`src/rtl/bcd_counter_pkg.sv`:
```
// Shared types and elaboration-time helpers for the BCD modulo counter.
// Values up to 8 BCD digits are handled in a fixed 32-bit container.
package bcd_counter_pkg;

    typedef logic [3:0] bcd_digit_t;

    localparam bcd_digit_t BCD_MAX = 4'd9;

    // Binary integer to packed BCD (digit 0 in bits [3:0]).
    // Used at elaboration to form the terminal count.
    function automatic logic [31:0] to_bcd(input int value);
        logic [31:0] bcd;
        int          v;
        bcd = '0;
        v   = value;
        for (int i = 0; i < 8; i++) begin
            bcd[i*4 +: 4] = 4'(v % 10);
            v             = v / 10;
        end
        return bcd;
    endfunction

    // True when every nibble of the vector is a legal BCD digit.
    function automatic logic bcd_valid(input logic [31:0] vec);
        logic ok;
        ok = 1'b1;
        for (int i = 0; i < 8; i++) begin
            if (vec[i*4 +: 4] > BCD_MAX) begin
                ok = 1'b0;
            end
        end
        return ok;
    endfunction

endpackage

```
`src/rtl/tick_prescaler.sv`:
```
// Count-step prescaler: produces a one-cycle step enable every TICK_DIV
// enabled clock cycles. It is a clock enable, never a derived clock.
module tick_prescaler #(
    parameter int TICK_DIV = 50_000_000,
    parameter int PRE_W    = $clog2(TICK_DIV + 1)
) (
    input  logic CLK,
    input  logic RSTn,
    input  logic En,
    input  logic Clr,
    output logic Step
);

    localparam logic [PRE_W-1:0] LAST = PRE_W'(TICK_DIV - 1);

    logic [PRE_W-1:0] cnt_q, cnt_d;

    // Next phase and step strobe; the step fires on the last phase while enabled.
    always_comb begin
        cnt_d = cnt_q;
        Step  = 1'b0;
        if (Clr) begin
            cnt_d = '0;
        end else if (En) begin
            if (cnt_q == LAST) begin
                cnt_d = '0;
                Step  = 1'b1;
            end else begin
                cnt_d = cnt_q + 1'b1;
            end
        end
    end

    // Phase register with synchronous active-low reset.
    always_ff @(posedge CLK) begin
        if (!RSTn) begin
            cnt_q <= '0;
        end else begin
            cnt_q <= cnt_d;
        end
    end

endmodule

```
`src/rtl/bcd_mod_counter.sv`:
```
// Parametrised multi-digit BCD modulo counter with tick prescaler,
// synchronous clear, validated parallel load and wrap pulse.
// Optional build macro COUNT_DOWN_EN adds a Dir input for down-counting.
module bcd_mod_counter
    import bcd_counter_pkg::*;
#(
    parameter int DIGITS   = 2,
    parameter int MODULUS  = 24,
    parameter int TICK_DIV = 50_000_000,
    parameter int PRE_W    = $clog2(TICK_DIV + 1)
) (
    input  logic                CLK,
    input  logic                RSTn,
    input  logic                En,
    input  logic                Clr,
    input  logic                Load,
`ifdef COUNT_DOWN_EN
    input  logic                Dir,
`endif
    input  logic [4*DIGITS-1:0] LoadVal,
    output logic [4*DIGITS-1:0] Result,
    output logic                Tick,
    output logic                Carry,
    output logic                LoadErr
);

    localparam int W = 4 * DIGITS;
    localparam logic [W-1:0] MAX_BCD = W'(to_bcd(MODULUS - 1));

    logic [W-1:0] result_q, result_d;
    logic         tick_q, tick_d;
    logic         carry_q, carry_d;
    logic         load_err_q, load_err_d;

    logic         load_ok;
    logic         step;

    // A load must be all-BCD and below the modulus; BCD order matches numeric order.
    assign load_ok = bcd_valid(32'(LoadVal)) && (LoadVal <= MAX_BCD);

    // Any Load (valid or not) discards a coinciding step, so the prescaler
    // is frozen during Load and restarted by Clr or an accepted Load.
    tick_prescaler #(
        .TICK_DIV (TICK_DIV),
        .PRE_W    (PRE_W)
    ) u_prescaler (
        .CLK  (CLK),
        .RSTn (RSTn),
        .En   (En & ~Load),
        .Clr  (Clr | (Load & load_ok)),
        .Step (step)
    );

    // Ripple digit chain: digit i moves when every lower digit is at its limit.
    logic [DIGITS-1:0] up_en;
    logic [W-1:0]      up_val;
    assign up_en[0] = 1'b1;

`ifdef COUNT_DOWN_EN
    logic [DIGITS-1:0] dn_en;
    logic [W-1:0]      dn_val;
    assign dn_en[0] = 1'b1;
`endif

    for (genvar gi = 0; gi < DIGITS; gi++) begin : g_digit
        bcd_digit_t cur;
        assign cur = result_q[gi*4 +: 4];

        assign up_val[gi*4 +: 4] = !up_en[gi]       ? cur :
                                   (cur == BCD_MAX) ? 4'd0 : cur + 4'd1;
        if (gi + 1 < DIGITS) begin : g_up_chain
            assign up_en[gi+1] = up_en[gi] & (cur == BCD_MAX);
        end

`ifdef COUNT_DOWN_EN
        assign dn_val[gi*4 +: 4] = !dn_en[gi]   ? cur :
                                   (cur == 4'd0) ? BCD_MAX : cur - 4'd1;
        if (gi + 1 < DIGITS) begin : g_dn_chain
            assign dn_en[gi+1] = dn_en[gi] & (cur == 4'd0);
        end
`endif
    end

    // Next count and pulses, priority Clr > Load > step.
    always_comb begin
        result_d   = result_q;
        tick_d     = 1'b0;
        carry_d    = 1'b0;
        load_err_d = 1'b0;
        if (Clr) begin
            result_d = '0;
        end else if (Load) begin
            if (load_ok) begin
                result_d = LoadVal;
            end else begin
                load_err_d = 1'b1;
            end
        end else if (step) begin
            tick_d = 1'b1;
`ifdef COUNT_DOWN_EN
            if (Dir) begin
                if (result_q == '0) begin
                    result_d = MAX_BCD;
                    carry_d  = 1'b1;
                end else begin
                    result_d = dn_val;
                end
            end else
`endif
            if (result_q == MAX_BCD) begin
                result_d = '0;
                carry_d  = 1'b1;
            end else begin
                result_d = up_val;
            end
        end
    end

    // Count and pulse registers with synchronous active-low reset.
    always_ff @(posedge CLK) begin
        if (!RSTn) begin
            result_q   <= '0;
            tick_q     <= 1'b0;
            carry_q    <= 1'b0;
            load_err_q <= 1'b0;
        end else begin
            result_q   <= result_d;
            tick_q     <= tick_d;
            carry_q    <= carry_d;
            load_err_q <= load_err_d;
        end
    end

    assign Result  = result_q;
    assign Tick    = tick_q;
    assign Carry   = carry_q;
    assign LoadErr = load_err_q;

endmodule

```
`config.mk`:
```
export PLATFORM = ihp-sg13g2
export DESIGN_NAME = bcd_mod_counter
export DESIGN_NICKNAME = d
export VERILOG_FILES = /design/src/rtl/bcd_counter_pkg.sv /design/src/rtl/tick_prescaler.sv /design/src/rtl/bcd_mod_counter.sv
export SDC_FILE = /design/constraint.sdc
export NUM_CORES = 1
export LEC_CHECK = 0
export BUFFER_PORTS_ARGS = -buffer_cell sg13g2_buf_2
export CAP_MARGIN = 25
export CORE_ASPECT_RATIO = 0.8
export CORE_MARGIN = 20
export CORE_UTILIZATION = 45
export CTS_CLUSTER_SIZE = 7
export DETAILED_ROUTE_END_ITERATION = 7
export PLACE_DENSITY = 0.69
export REMOVE_ABC_BUFFERS = 1
export SYNTH_ARGS = -nofsm -noshare
export SYNTH_HDL_FRONTEND = slang
export SYNTH_HIERARCHICAL = 1
export SYNTH_SLANG_ARGS = --single-unit
```
`constraint.sdc`:
```
create_clock -name CLK -period 4 [get_ports CLK]
set_input_delay 1.2 -clock CLK [delete_from_list [all_inputs] [get_ports CLK]]
set_output_delay 1.2 -clock CLK [all_outputs]
set_load 0.01 [all_outputs]
```
==> flow_summary.toml, run 1 <==
[layout]
syn2layout_area_growth_pct = 15.6
fin_util_pct = 54.4
num_antenna_cells = 0
drive_gt1_share_pct = 12.0
layout.nets = 328
multi_input_area_mm2 = 0.00190
final_cell_area_mm2 = 0.00445
n_fill_cell = 469
stdcell_count = 316
seqCellArea_mm2 = 0.00181
final_cell_mix = "dfrbpq_1, tiehi, nor2_1"

[synthesis]
syn_inst = 246
synth_ff_type = "dfrbpq_1"
syn_area_mm2 = 0.00385
synth_top_area_share_pct = 47.0
ys_ff_latch = 37
yosysWarnings = 4
synth.distinct_cells = 31
yosysSeqAreaShare_pct = 47.0
synth.avg_cell_area_um2 = 15.7
synthTopCellsByArea = "dfrbpq_1, xor2_1, nor2_1"
netlist.top_cell.by_area = "dfrbpq_1"

[critical_path]
crit_chain = "buf_2, nor2b_1, and4_1, nand2_1, nor3_1, nor2b_1, a21oi_1, nor4_1, nor3_1"
cp-end-kind = "flop"
path_class = "in2reg"
start_kind = "input port"
worstPathMaxFanout = 6
max_stage_delay_ns = 0.28
critPathRequiredTime_ns = 4.11
cpMaxStageDelayCell = "and4_1"
critPathBufInv = 1
cp.arrival_ns = 2.73
cp_top_family = "simple AND/OR/NAND/NOR gates"

[timing]
finalMaxSlewViolations = 0
worst_slack_ns = 1.38
setup_viol = 0
fin_setup_tns_ns = 0
period_share_pct = 65.5
fmax_mhz = 382
fanout_violations = 0
period_needed_ns = 2.62
slew_headroom_pct = 85.3
hold_viol = 0
rsz0062_at_grt = "false"
clock_skew_ns = 0.00725
tightest_slew_ns = 0.370
whs_ns = 0.344

[power_and_ir_drop]
vdd_drop_max_mv = 2.07
clockPowerShare_pct = 24.6
seqPwrFrac_pct = 71.5
comb_power_share_pct = 3.9
intPower_mw = 0.595
power_switching_mw = 0.107
switching_share_pct = 15.2
p_total_mw = 0.702
p_per_area_mw_per_mm2 = 158
power_leakage_nw = 247

[place]
dp_hpwl_um = 4970
place_ws_ns = 1.18
gp_congestion = 0.498
dp_cells = 304
portBuffers = 23
placed_area_mm2 = 0.00431

[clock_tree]
cts_sinks = 37
clockBufferDepth = 2
cts_hold_buffers = 0
cts-root-buf = "buf_4"
cts_tree = "built"
cts.clk_slew.worst_paths_ns = 0.04
clock_latency_ns = 0.23
post_cts.resized_instances = 0
htreeDepth = 3
numCtsBuffers = 9
postCtsSetupRepairBufs = 0

[route]
wl_per_cell_um = 20.3
vias_per_cell = 5.59
drt_iter0_drc = 75
finalWirelength_um = 6400
dr.pass1.iters = 4
final_antenna_net_count = 0
drc = 0
via_count = 1767

[floorplanning]
rows = 21
die_w_um = 143
fp.dieArea_mm2 = 0.0176
core-area_mm2 = 0.00819
die_h_um = 123
io_pins = 24
initial_core_util_pct = 47.0
tapCellCount = 0

[flow_run]
maxCapViolCount = 0

[grt]
gr-usage-metal2_pct = 11.4
grt_use_total_pct = 5.34
grtUsagemetal4_pct = 0.0766
antenna_found_initial = 0
grt.busiest_layer = "Metal2"
overflow = 0
grt_max_degree = 9
grt_pass1_wl_um = 10500
grt_pass1_vias = 1864
metal3_usage_pct = 9.97

[outcome]
outcome = "completed"

[hold_path]
hold_class = "reg2reg"
-- layer usage --
layer	up-vias	wire length, µm
Metal5	-	0
Metal4	0	113
Metal3	12	3280
Metal2	771	3010
Metal1	984	-
-- Yosys cell counts (4+ instances only) --
| cell | n |
|---|---|
| nor3_1 | 11 |
| a21oi_1 | 17 |
| inv_1 | 12 |
| a221oi_1 | 4 |
| and2_1 | 8 |
| nand3b_1 | 4 |
| dfrbpq_1 | 37 |
| nand4_1 | 13 |
| nand2b_1 | 5 |
| nand2_1 | 19 |
| nand3_1 | 16 |
| nor2_1 | 32 |
| xor2_1 | 18 |
| nor4_1 | 6 |
| o21ai_1 | 11 |
| buf_1 | 5 |
| xnor2_1 | 6 |
-- worst reg2reg max path, stage by stage (launching register included) --
cell and delay (ns):
dfrbpq_1 0.22, nand4_1 0.34, nor2_1 0.16, nand2_1 0.12, nor3_1 0.20, nor2b_1 0.19
a21oi_1 0.17, nor4_1 0.23, nor3_1 0.07
-- worst paths after layout --
| kind | slack, ns | to | from | depth (start not counted) |
|---|---|---|---|---|
| min reg2reg | 0.34 | u_prescaler/cnt_q[22] | u_prescaler/cnt_q[22] | 2 |
| max | 1.38 | Result[4] | Load | 9 |
| max reg2reg | 2.18 | Result[4] | u_prescaler/cnt_q[4] | 8 |
| min | 0.34 | u_prescaler/cnt_q[22] | u_prescaler/cnt_q[22] | 2 |
-- layout make-up --
class,count,area share (%)
clock inverters,3,0.367
clock buffers,9,2.93
inverters,12,1.47
flip-flops and latches,37,40.7
repair buffers,30,5.82
tie cells,37,6.03
multi-input cells,188,42.7
-- cells by family (layout without fill, tap and decap cells) --
kind of cell,count (synthesis),in the layout,synth area share (%)
AND/OR/NAND/NOR,129,129,31.1
other,2,37,0.377
flip-flops,37,37,47.0
XOR/XNOR,24,24,9.04
multiplexers,1,1,0.471
buffers and inverters,19,54,3.25
AO/OA/AOI/OAI,34,34,8.71
-- power by group through the flow --
stage | sequential (mW) | clock (mW) | combinational (mW)
2_1_floorplan | 0.508 | 0 | 0.0152
3_3_place_gp | 0.508 | 0 | 0.0269
3_5_place_dp | 0.508 | 0 | 0.0269
4_1_cts | 0.501 | 0.180 | 0.0270
5_1_grt | 0.501 | 0.196 | 0.0308
6_report | 0.502 | 0.173 | 0.0273
-- registers in the layout, indices dropped and copies added, names as in the netlist --
register           cells
Carry                  1
LoadErr                1
Result                 8
Tick                   1
u_prescaler/cnt_q     26
(Power assumes the default switching activity.)
==> run 2: changes to the inputs <==
--- a/config.mk
+++ b/config.mk
@@ -5,6 +5,7 @@
 export SDC_FILE = /design/constraint.sdc
 export NUM_CORES = 1
 export LEC_CHECK = 0
+export ABC_AREA = 1
 export BUFFER_PORTS_ARGS = -buffer_cell sg13g2_buf_2
 export CAP_MARGIN = 25
 export CORE_ASPECT_RATIO = 0.8
==> constraint.sdc (replaced) <==
create_clock -name CLK -period 2.5 [get_ports CLK]
set_input_delay 0.75 -clock CLK [delete_from_list [all_inputs] [get_ports CLK]]
set_output_delay 0.75 -clock CLK [all_outputs]
set_load 0.01 [all_outputs]
==> run 2 against run 1 <==
  * Worst hold slack got worse by 0.045 ns
  * Largest power group unchanged
  * Synthesized cell count up 16%
  * Core utilization is 0.19 points higher
  * Critical path depth increased by 5
==> flow_summary.toml, run 2 <==
[synthesis]
syn_area_mm2 = 0.00390
synth.distinct_cells = 27
ys_ff_latch = 37
synth.avg_cell_area_um2 = 13.6
synth_top_area_share_pct = 46.5
syn_inst = 286
netlist.top_cell.by_area = "dfrbpq_1"
synthTopCellsByArea = "dfrbpq_1, nand2_1, nor2_1"
yosysWarnings = 4
synthTopCellsByCount = "nand2_1, nor2_1, dfrbpq_1"
yosysSeqAreaShare_pct = 46.5
synth_ff_type = "dfrbpq_1"
synth.most_common_cell = "nand2_1"

[layout]
drive_gt1_share_pct = 16.5
final_cell_mix = "nand2_1, nor2_1, inv_1"
syn2layout_area_growth_pct = 15.2
largest_reg_flops = 26
layout.nets = 370
final_common_cell = "nand2_1"
top_register = "u_prescaler/cnt_q"
final_cell_area_mm2 = 0.00449
n_fill_cell = 481
num_antenna_cells = 0

[timing]
fmax_mhz = 589
period_share_pct = 67.9
fanout_violations = 0
setup_viol = 0
clock_skew_ns = 0.00577
tightest_slew_ns = 0.257
rsz0062_at_grt = "false"
hold_viol = 0
fin_setup_tns_ns = 0
period_needed_ns = 1.70
slew_headroom_pct = 89.7
finalMaxSlewViolations = 0

[route]
dr.pass1.iters = 5
wl_per_cell_um = 17.6
final_antenna_net_count = 0
vias_per_cell = 5.10
finalWirelength_um = 6300
drc = 0
drt_iter0_drc = 93
via_count = 1826

[critical_path]
max_stage_delay_ns = 0.19
critPathRequiredTime_ns = 2.61
cp.arrival_ns = 1.81
path_class = "in2reg"
crit_chain = "buf_2, inv_4, nand2_2, nand2_2, nand2_2, nand2_2, nand3_1, nand2_1, nor3_1, nand2_1, nand2_2, buf_1, nand2_1, nor2b_1"
start_kind = "input port"
worstPathMaxFanout = 8
critPathBufInv = 3
cp_top_family = "simple AND/OR/NAND/NOR gates"
cp-end-kind = "flop"
crit_top_cell = "nand2_2"
cpMaxStageDelayCell = "buf_1"

[clock_tree]
numCtsBuffers = 9
cts_hold_buffers = 0
cts-root-buf = "buf_4"
cts_tree = "built"
post_cts.resized_instances = 0
htreeDepth = 3
cts.clk_slew.worst_paths_ns = 0.04
clockBufferDepth = 2
postCtsSetupRepairBufs = 0
cts_sinks = 37
clock_latency_ns = 0.22

[floorplanning]
io_pins = 24
rows = 21
initial_core_util_pct = 47.4
tapCellCount = 0
fp.dieArea_mm2 = 0.0178
die_w_um = 144
die_h_um = 123
core-area_mm2 = 0.00823

[grt]
antenna_found_initial = 0
overflow = 0
grt_max_degree = 9
gr-usage-metal2_pct = 13.6
grt_use_total_pct = 5.31
grt_pass1_wl_um = 10900
metal3_usage_pct = 8.30
grt_pass1_vias = 1880
grt.busiest_layer = "Metal2"
grtUsagemetal4_pct = 0

[place]
placed_area_mm2 = 0.00434
portBuffers = 23
dp_hpwl_um = 5030
gp_congestion = 0.486

[flow_run]
maxCapViolCount = 0

[power_and_ir_drop]
vdd_drop_max_mv = 4.54
p_total_mw = 1.12
p_per_area_mw_per_mm2 = 250
power_leakage_nw = 247

[hold_path]
hold_class = "reg2reg"

[outcome]
outcome = "completed"
run 2: per-stage QoR:
step / std cells / utilization, % / hold slack, ns / setup slack, ns
floorplan: 316 / - / 0.275 / 0.649
global placement: 346 / 52.8 / 0.293 / 0.595
detailed placement: 346 / 52.8 / 0.291 / 0.575
CTS: 358 / 54.6 / 0.303 / 0.814
global route: 358 / 54.6 / 0.322 / 0.711
finish: 358 / 54.6 / 0.299 / 0.803
run 2: area by class of cell:
| cell class | count | area (µm²) | share of cell area, % |
|---|---|---|---|
| repair buffers | 30 | 259 | 5.78 |
| inverters | 39 | 227 | 5.05 |
| clock buffers | 9 | 131 | 2.91 |
| flip-flops and latches | 37 | 1810 | 40.4 |
| clock inverters | 3 | 16.3 | 0.364 |
| tie cells | 37 | 269 | 5.98 |
| multi-input cells | 203 | 1780 | 39.6 |
run 2: final timing paths:
check                             start                     to  slack (ns)  cells past startpoint
setup / recovery             LoadVal[2]              Result[1]        0.80                     14
hold reg to reg   u_prescaler/cnt_q[19]  u_prescaler/cnt_q[19]        0.30                      2
hold / removal    u_prescaler/cnt_q[19]  u_prescaler/cnt_q[19]        0.30                      2
setup reg to reg  u_prescaler/cnt_q[20]              Result[1]        0.93                     11
run 2: worst reg2reg max path: cells and delay by family (launching register included):
family | cells | stage delay [ns]
buffers and inverters | 2 | 0.27
and+or+nand+nor | 9 | 0.99
DFF | 1 | 0.20
run 2: kinds of logic (layout without fill, tap and decap cells):
group | count (synthesis) | in the layout | share of synthesized area (%)
compound gates | 28 | 28 | 6.75
xor+xnor | 3 | 3 | 1.12
buf+inv | 44 | 81 | 7.54
flops | 37 | 37 | 46.5
other cells | 2 | 37 | 0.372
simple gates | 172 | 172 | 37.7
run 2: power by group:
part           internal, mW  total (mW)  switching [mW]
registers             0.802       0.804         0.00156
logic                0.0167      0.0493          0.0325
clock network         0.135       0.271           0.135
run 2: routing by layer:
metal / vias up / wire [µm] / part of all wire, %
Metal5: - / 0 / 0
Metal2: 769 / 3590 / 57
Metal3: 12 / 2660 / 42
Metal4: 0 / 47 / 0.75
Metal1: 1045 / - / -
==> run 3: changes to the inputs <==
--- a/config.mk
+++ b/config.mk
@@ -5,7 +5,7 @@
 export SDC_FILE = /design/constraint.sdc
 export NUM_CORES = 1
 export LEC_CHECK = 0
-export ABC_AREA = 1
+export ABC_AREA = 0
 export BUFFER_PORTS_ARGS = -buffer_cell sg13g2_buf_2
 export CAP_MARGIN = 25
 export CORE_ASPECT_RATIO = 0.8
==> constraint.sdc (replaced) <==
create_clock -name CLK -period 1.7 [get_ports CLK]
set_input_delay 0.51 -clock CLK [delete_from_list [all_inputs] [get_ports CLK]]
set_output_delay 0.51 -clock CLK [all_outputs]
set_load 0.01 [all_outputs]
==> run 3 against run 2 <==
  * Sequential share of layout area shrank 2.5 points
  * Worst hold slack gained 0.045 ns
  * Setup slack lost 0.67 ns
  * Design area grew 6.5%
  * Clock-buffer cell count is the same
  * Die area shrank 0.78%
  * Combinational power grew 54%
  * First-iteration DRC count shrank 15%
  * Via count grew 4.6%
  * Clock power grew 47%
  * Clock skew shrank 0.00072 ns
  * Critical path depth shrank 4
  * Critical endpoint is now Result[6]
==> flow_summary.toml, run 3 (synthesis gave the netlist of run 1 again) <==
[layout]
n_fill_cell = 467
stdcell_count = 353
top_register = "u_prescaler/cnt_q"
num_antenna_cells = 0
final_cell_mix = "buf_1, dfrbpq_1, tiehi"
largest_reg_flops = 26
drive_gt1_share_pct = 13.9
final_common_cell = "buf_1"
syn2layout_area_growth_pct = 24.1
layout.nets = 365

[floorplanning]
rows = 21
die_h_um = 123
tapCellCount = 0
io_pins = 24
die_w_um = 143
initial_core_util_pct = 47.0
fp.dieArea_mm2 = 0.0176
core-area_mm2 = 0.00819

[grt]
grt_pass1_wl_um = 10900
grt_max_degree = 9
grt_pass1_vias = 1925
antenna_found_initial = 0
overflow = 0
grt_use_total_pct = 5.50

[place]
gp_congestion = 0.495
dp_cells = 340
dp_hpwl_um = 5360
place_ws_ns = -0.199
portBuffers = 23

[hold_path]
holdPathStages = 2
holdPathEnd = "u_prescaler/cnt_q[6]"
min-delay-start = "u_prescaler/cnt_q[6]"
hold_class = "reg2reg"

[route]
drc = 0
drt_iter0_drc = 79
finalWirelength_um = 6870
vias_per_cell = 5.41
final_antenna_net_count = 0
dr.pass1.iters = 4
via_count = 1910
wl_per_cell_um = 19.5

[clock_tree]
cts.clk_slew.worst_paths_ns = 0.04
numCtsBuffers = 9
htreeDepth = 3
cts_sinks = 37
cts_hold_buffers = 0
clockBufferDepth = 2
cts_tree = "built"
clock_latency_ns = 0.23
cts-root-buf = "buf_4"

[critical_path]
cpMaxStageDelayCell = "o21ai_1"
r2r-start = "u_prescaler/cnt_q[10]"
reg2reg_to = "Result[6]"
max_stage_delay_ns = 0.16
cp.arrival_ns = 1.66
critPathRequiredTime_ns = 1.79
r2r_slack_ns = 0.15
crit_top_cell = "o21ai_1"
crit_chain = "buf_2, o21ai_1, a21oi_1, nor2_1, or2_1, nor3_2, nand2_1, o21ai_1, nand3_1, a221oi_1"
start_kind = "input port"
path_class = "in2reg"
cp-end-kind = "flop"
worstPathMaxFanout = 6
reg2reg_depth = 8

[timing]
period_needed_ns = 1.57
slew_headroom_pct = 86.0
setup_viol = 0
hold_viol = 0
fmax_mhz = 636
tightest_slew_ns = 0.351
rsz0062_at_grt = "false"
fin_setup_tns_ns = 0
period_share_pct = 92.5
worst_slack_ns = 0.128
fanout_violations = 0
finalMaxSlewViolations = 0
clock_skew_ns = 0.00505

[power_and_ir_drop]
p_per_area_mw_per_mm2 = 346
power_leakage_nw = 227
vdd_drop_max_mv = 2.27

[flow_run]
maxCapViolCount = 0

[outcome]
outcome = "completed"
-- run 3: cell count changes in the layout (fill, tap and decap cells not counted), sizes merged, moves of 6 or more --
cell / change
and2: +6
buf: +37
inv: -27
nand2: -39
nand4: +10
nor2: -17
nor2b: -11
nor3: -12
nor4: +6
xor2: +17
-- run 3: per-stage QoR --
step	total power [mW]	hold WS [ns]	cell area, µm²	util [%]
after CTS	1.67	0.344	4740	57.9
final	1.65	0.344	4780	58.4
after floorplan	1.23	0.309	4050	-
after global placement	1.27	0.327	4580	55.9
after detailed placement	1.27	0.330	4580	55.9
after global routing	1.71	0.368	4780	58.4
-- run 3: layout make-up --
cell class	instances	area [µm²]	area share (%)
Timing Repair Buffer	67	537	11.2
Multi-Input combinational cell	188	1950	40.8
Inverter	12	65.3	1.37
Sequential cell	37	1810	37.9
Clock inverter	3	16.3	0.342
Tie cell	37	269	5.62
Clock buffer	9	131	2.73
-- run 3: worst max path at each step --
stage | endpoint | start | depth (start not counted)
final | Result[6] | LoadVal[2] | 10
after floorplan | Result[6] | En | 8
after global placement | Result[4] | LoadVal[2] | 10
after detailed placement | Result[4] | LoadVal[2] | 10
after CTS | Result[4] | u_prescaler/cnt_q[17] | 8
after global routing | u_prescaler/cnt_q[25] | Load | 10
-- run 3: what timing repair did --
item                                    4_1_cts  5_1_grt
pin swaps                                     0        0
resized for setup                             2        4
setup buffers                                 0        1
endpoints found under the setup margin        4        8
-- run 3: power breakdown --
group          internal, mW  switching, mW
registers              1.18        0.00211
clock network         0.199          0.198
logic                0.0294         0.0462
-- run 3: worst max-delay path: cells and delay by family --
| family | cells | cell delay [ns] |
|---|---|---|
| and+or+nand+nor | 5 | 0.58 |
| AOI/OAI and AO/OA | 4 | 0.52 |
| buffers and inverters | 1 | 0.06 |
-- run 3: metal layers --
layer / wire (µm) / track usage, % / up-vias
Metal1: - / - / 1060
Metal2: 3470 / 12.4 / 840
Metal3: 3340 / 9.83 / 10
Metal4: 50 / 0 / 0
Metal5: 0 / 0 / -
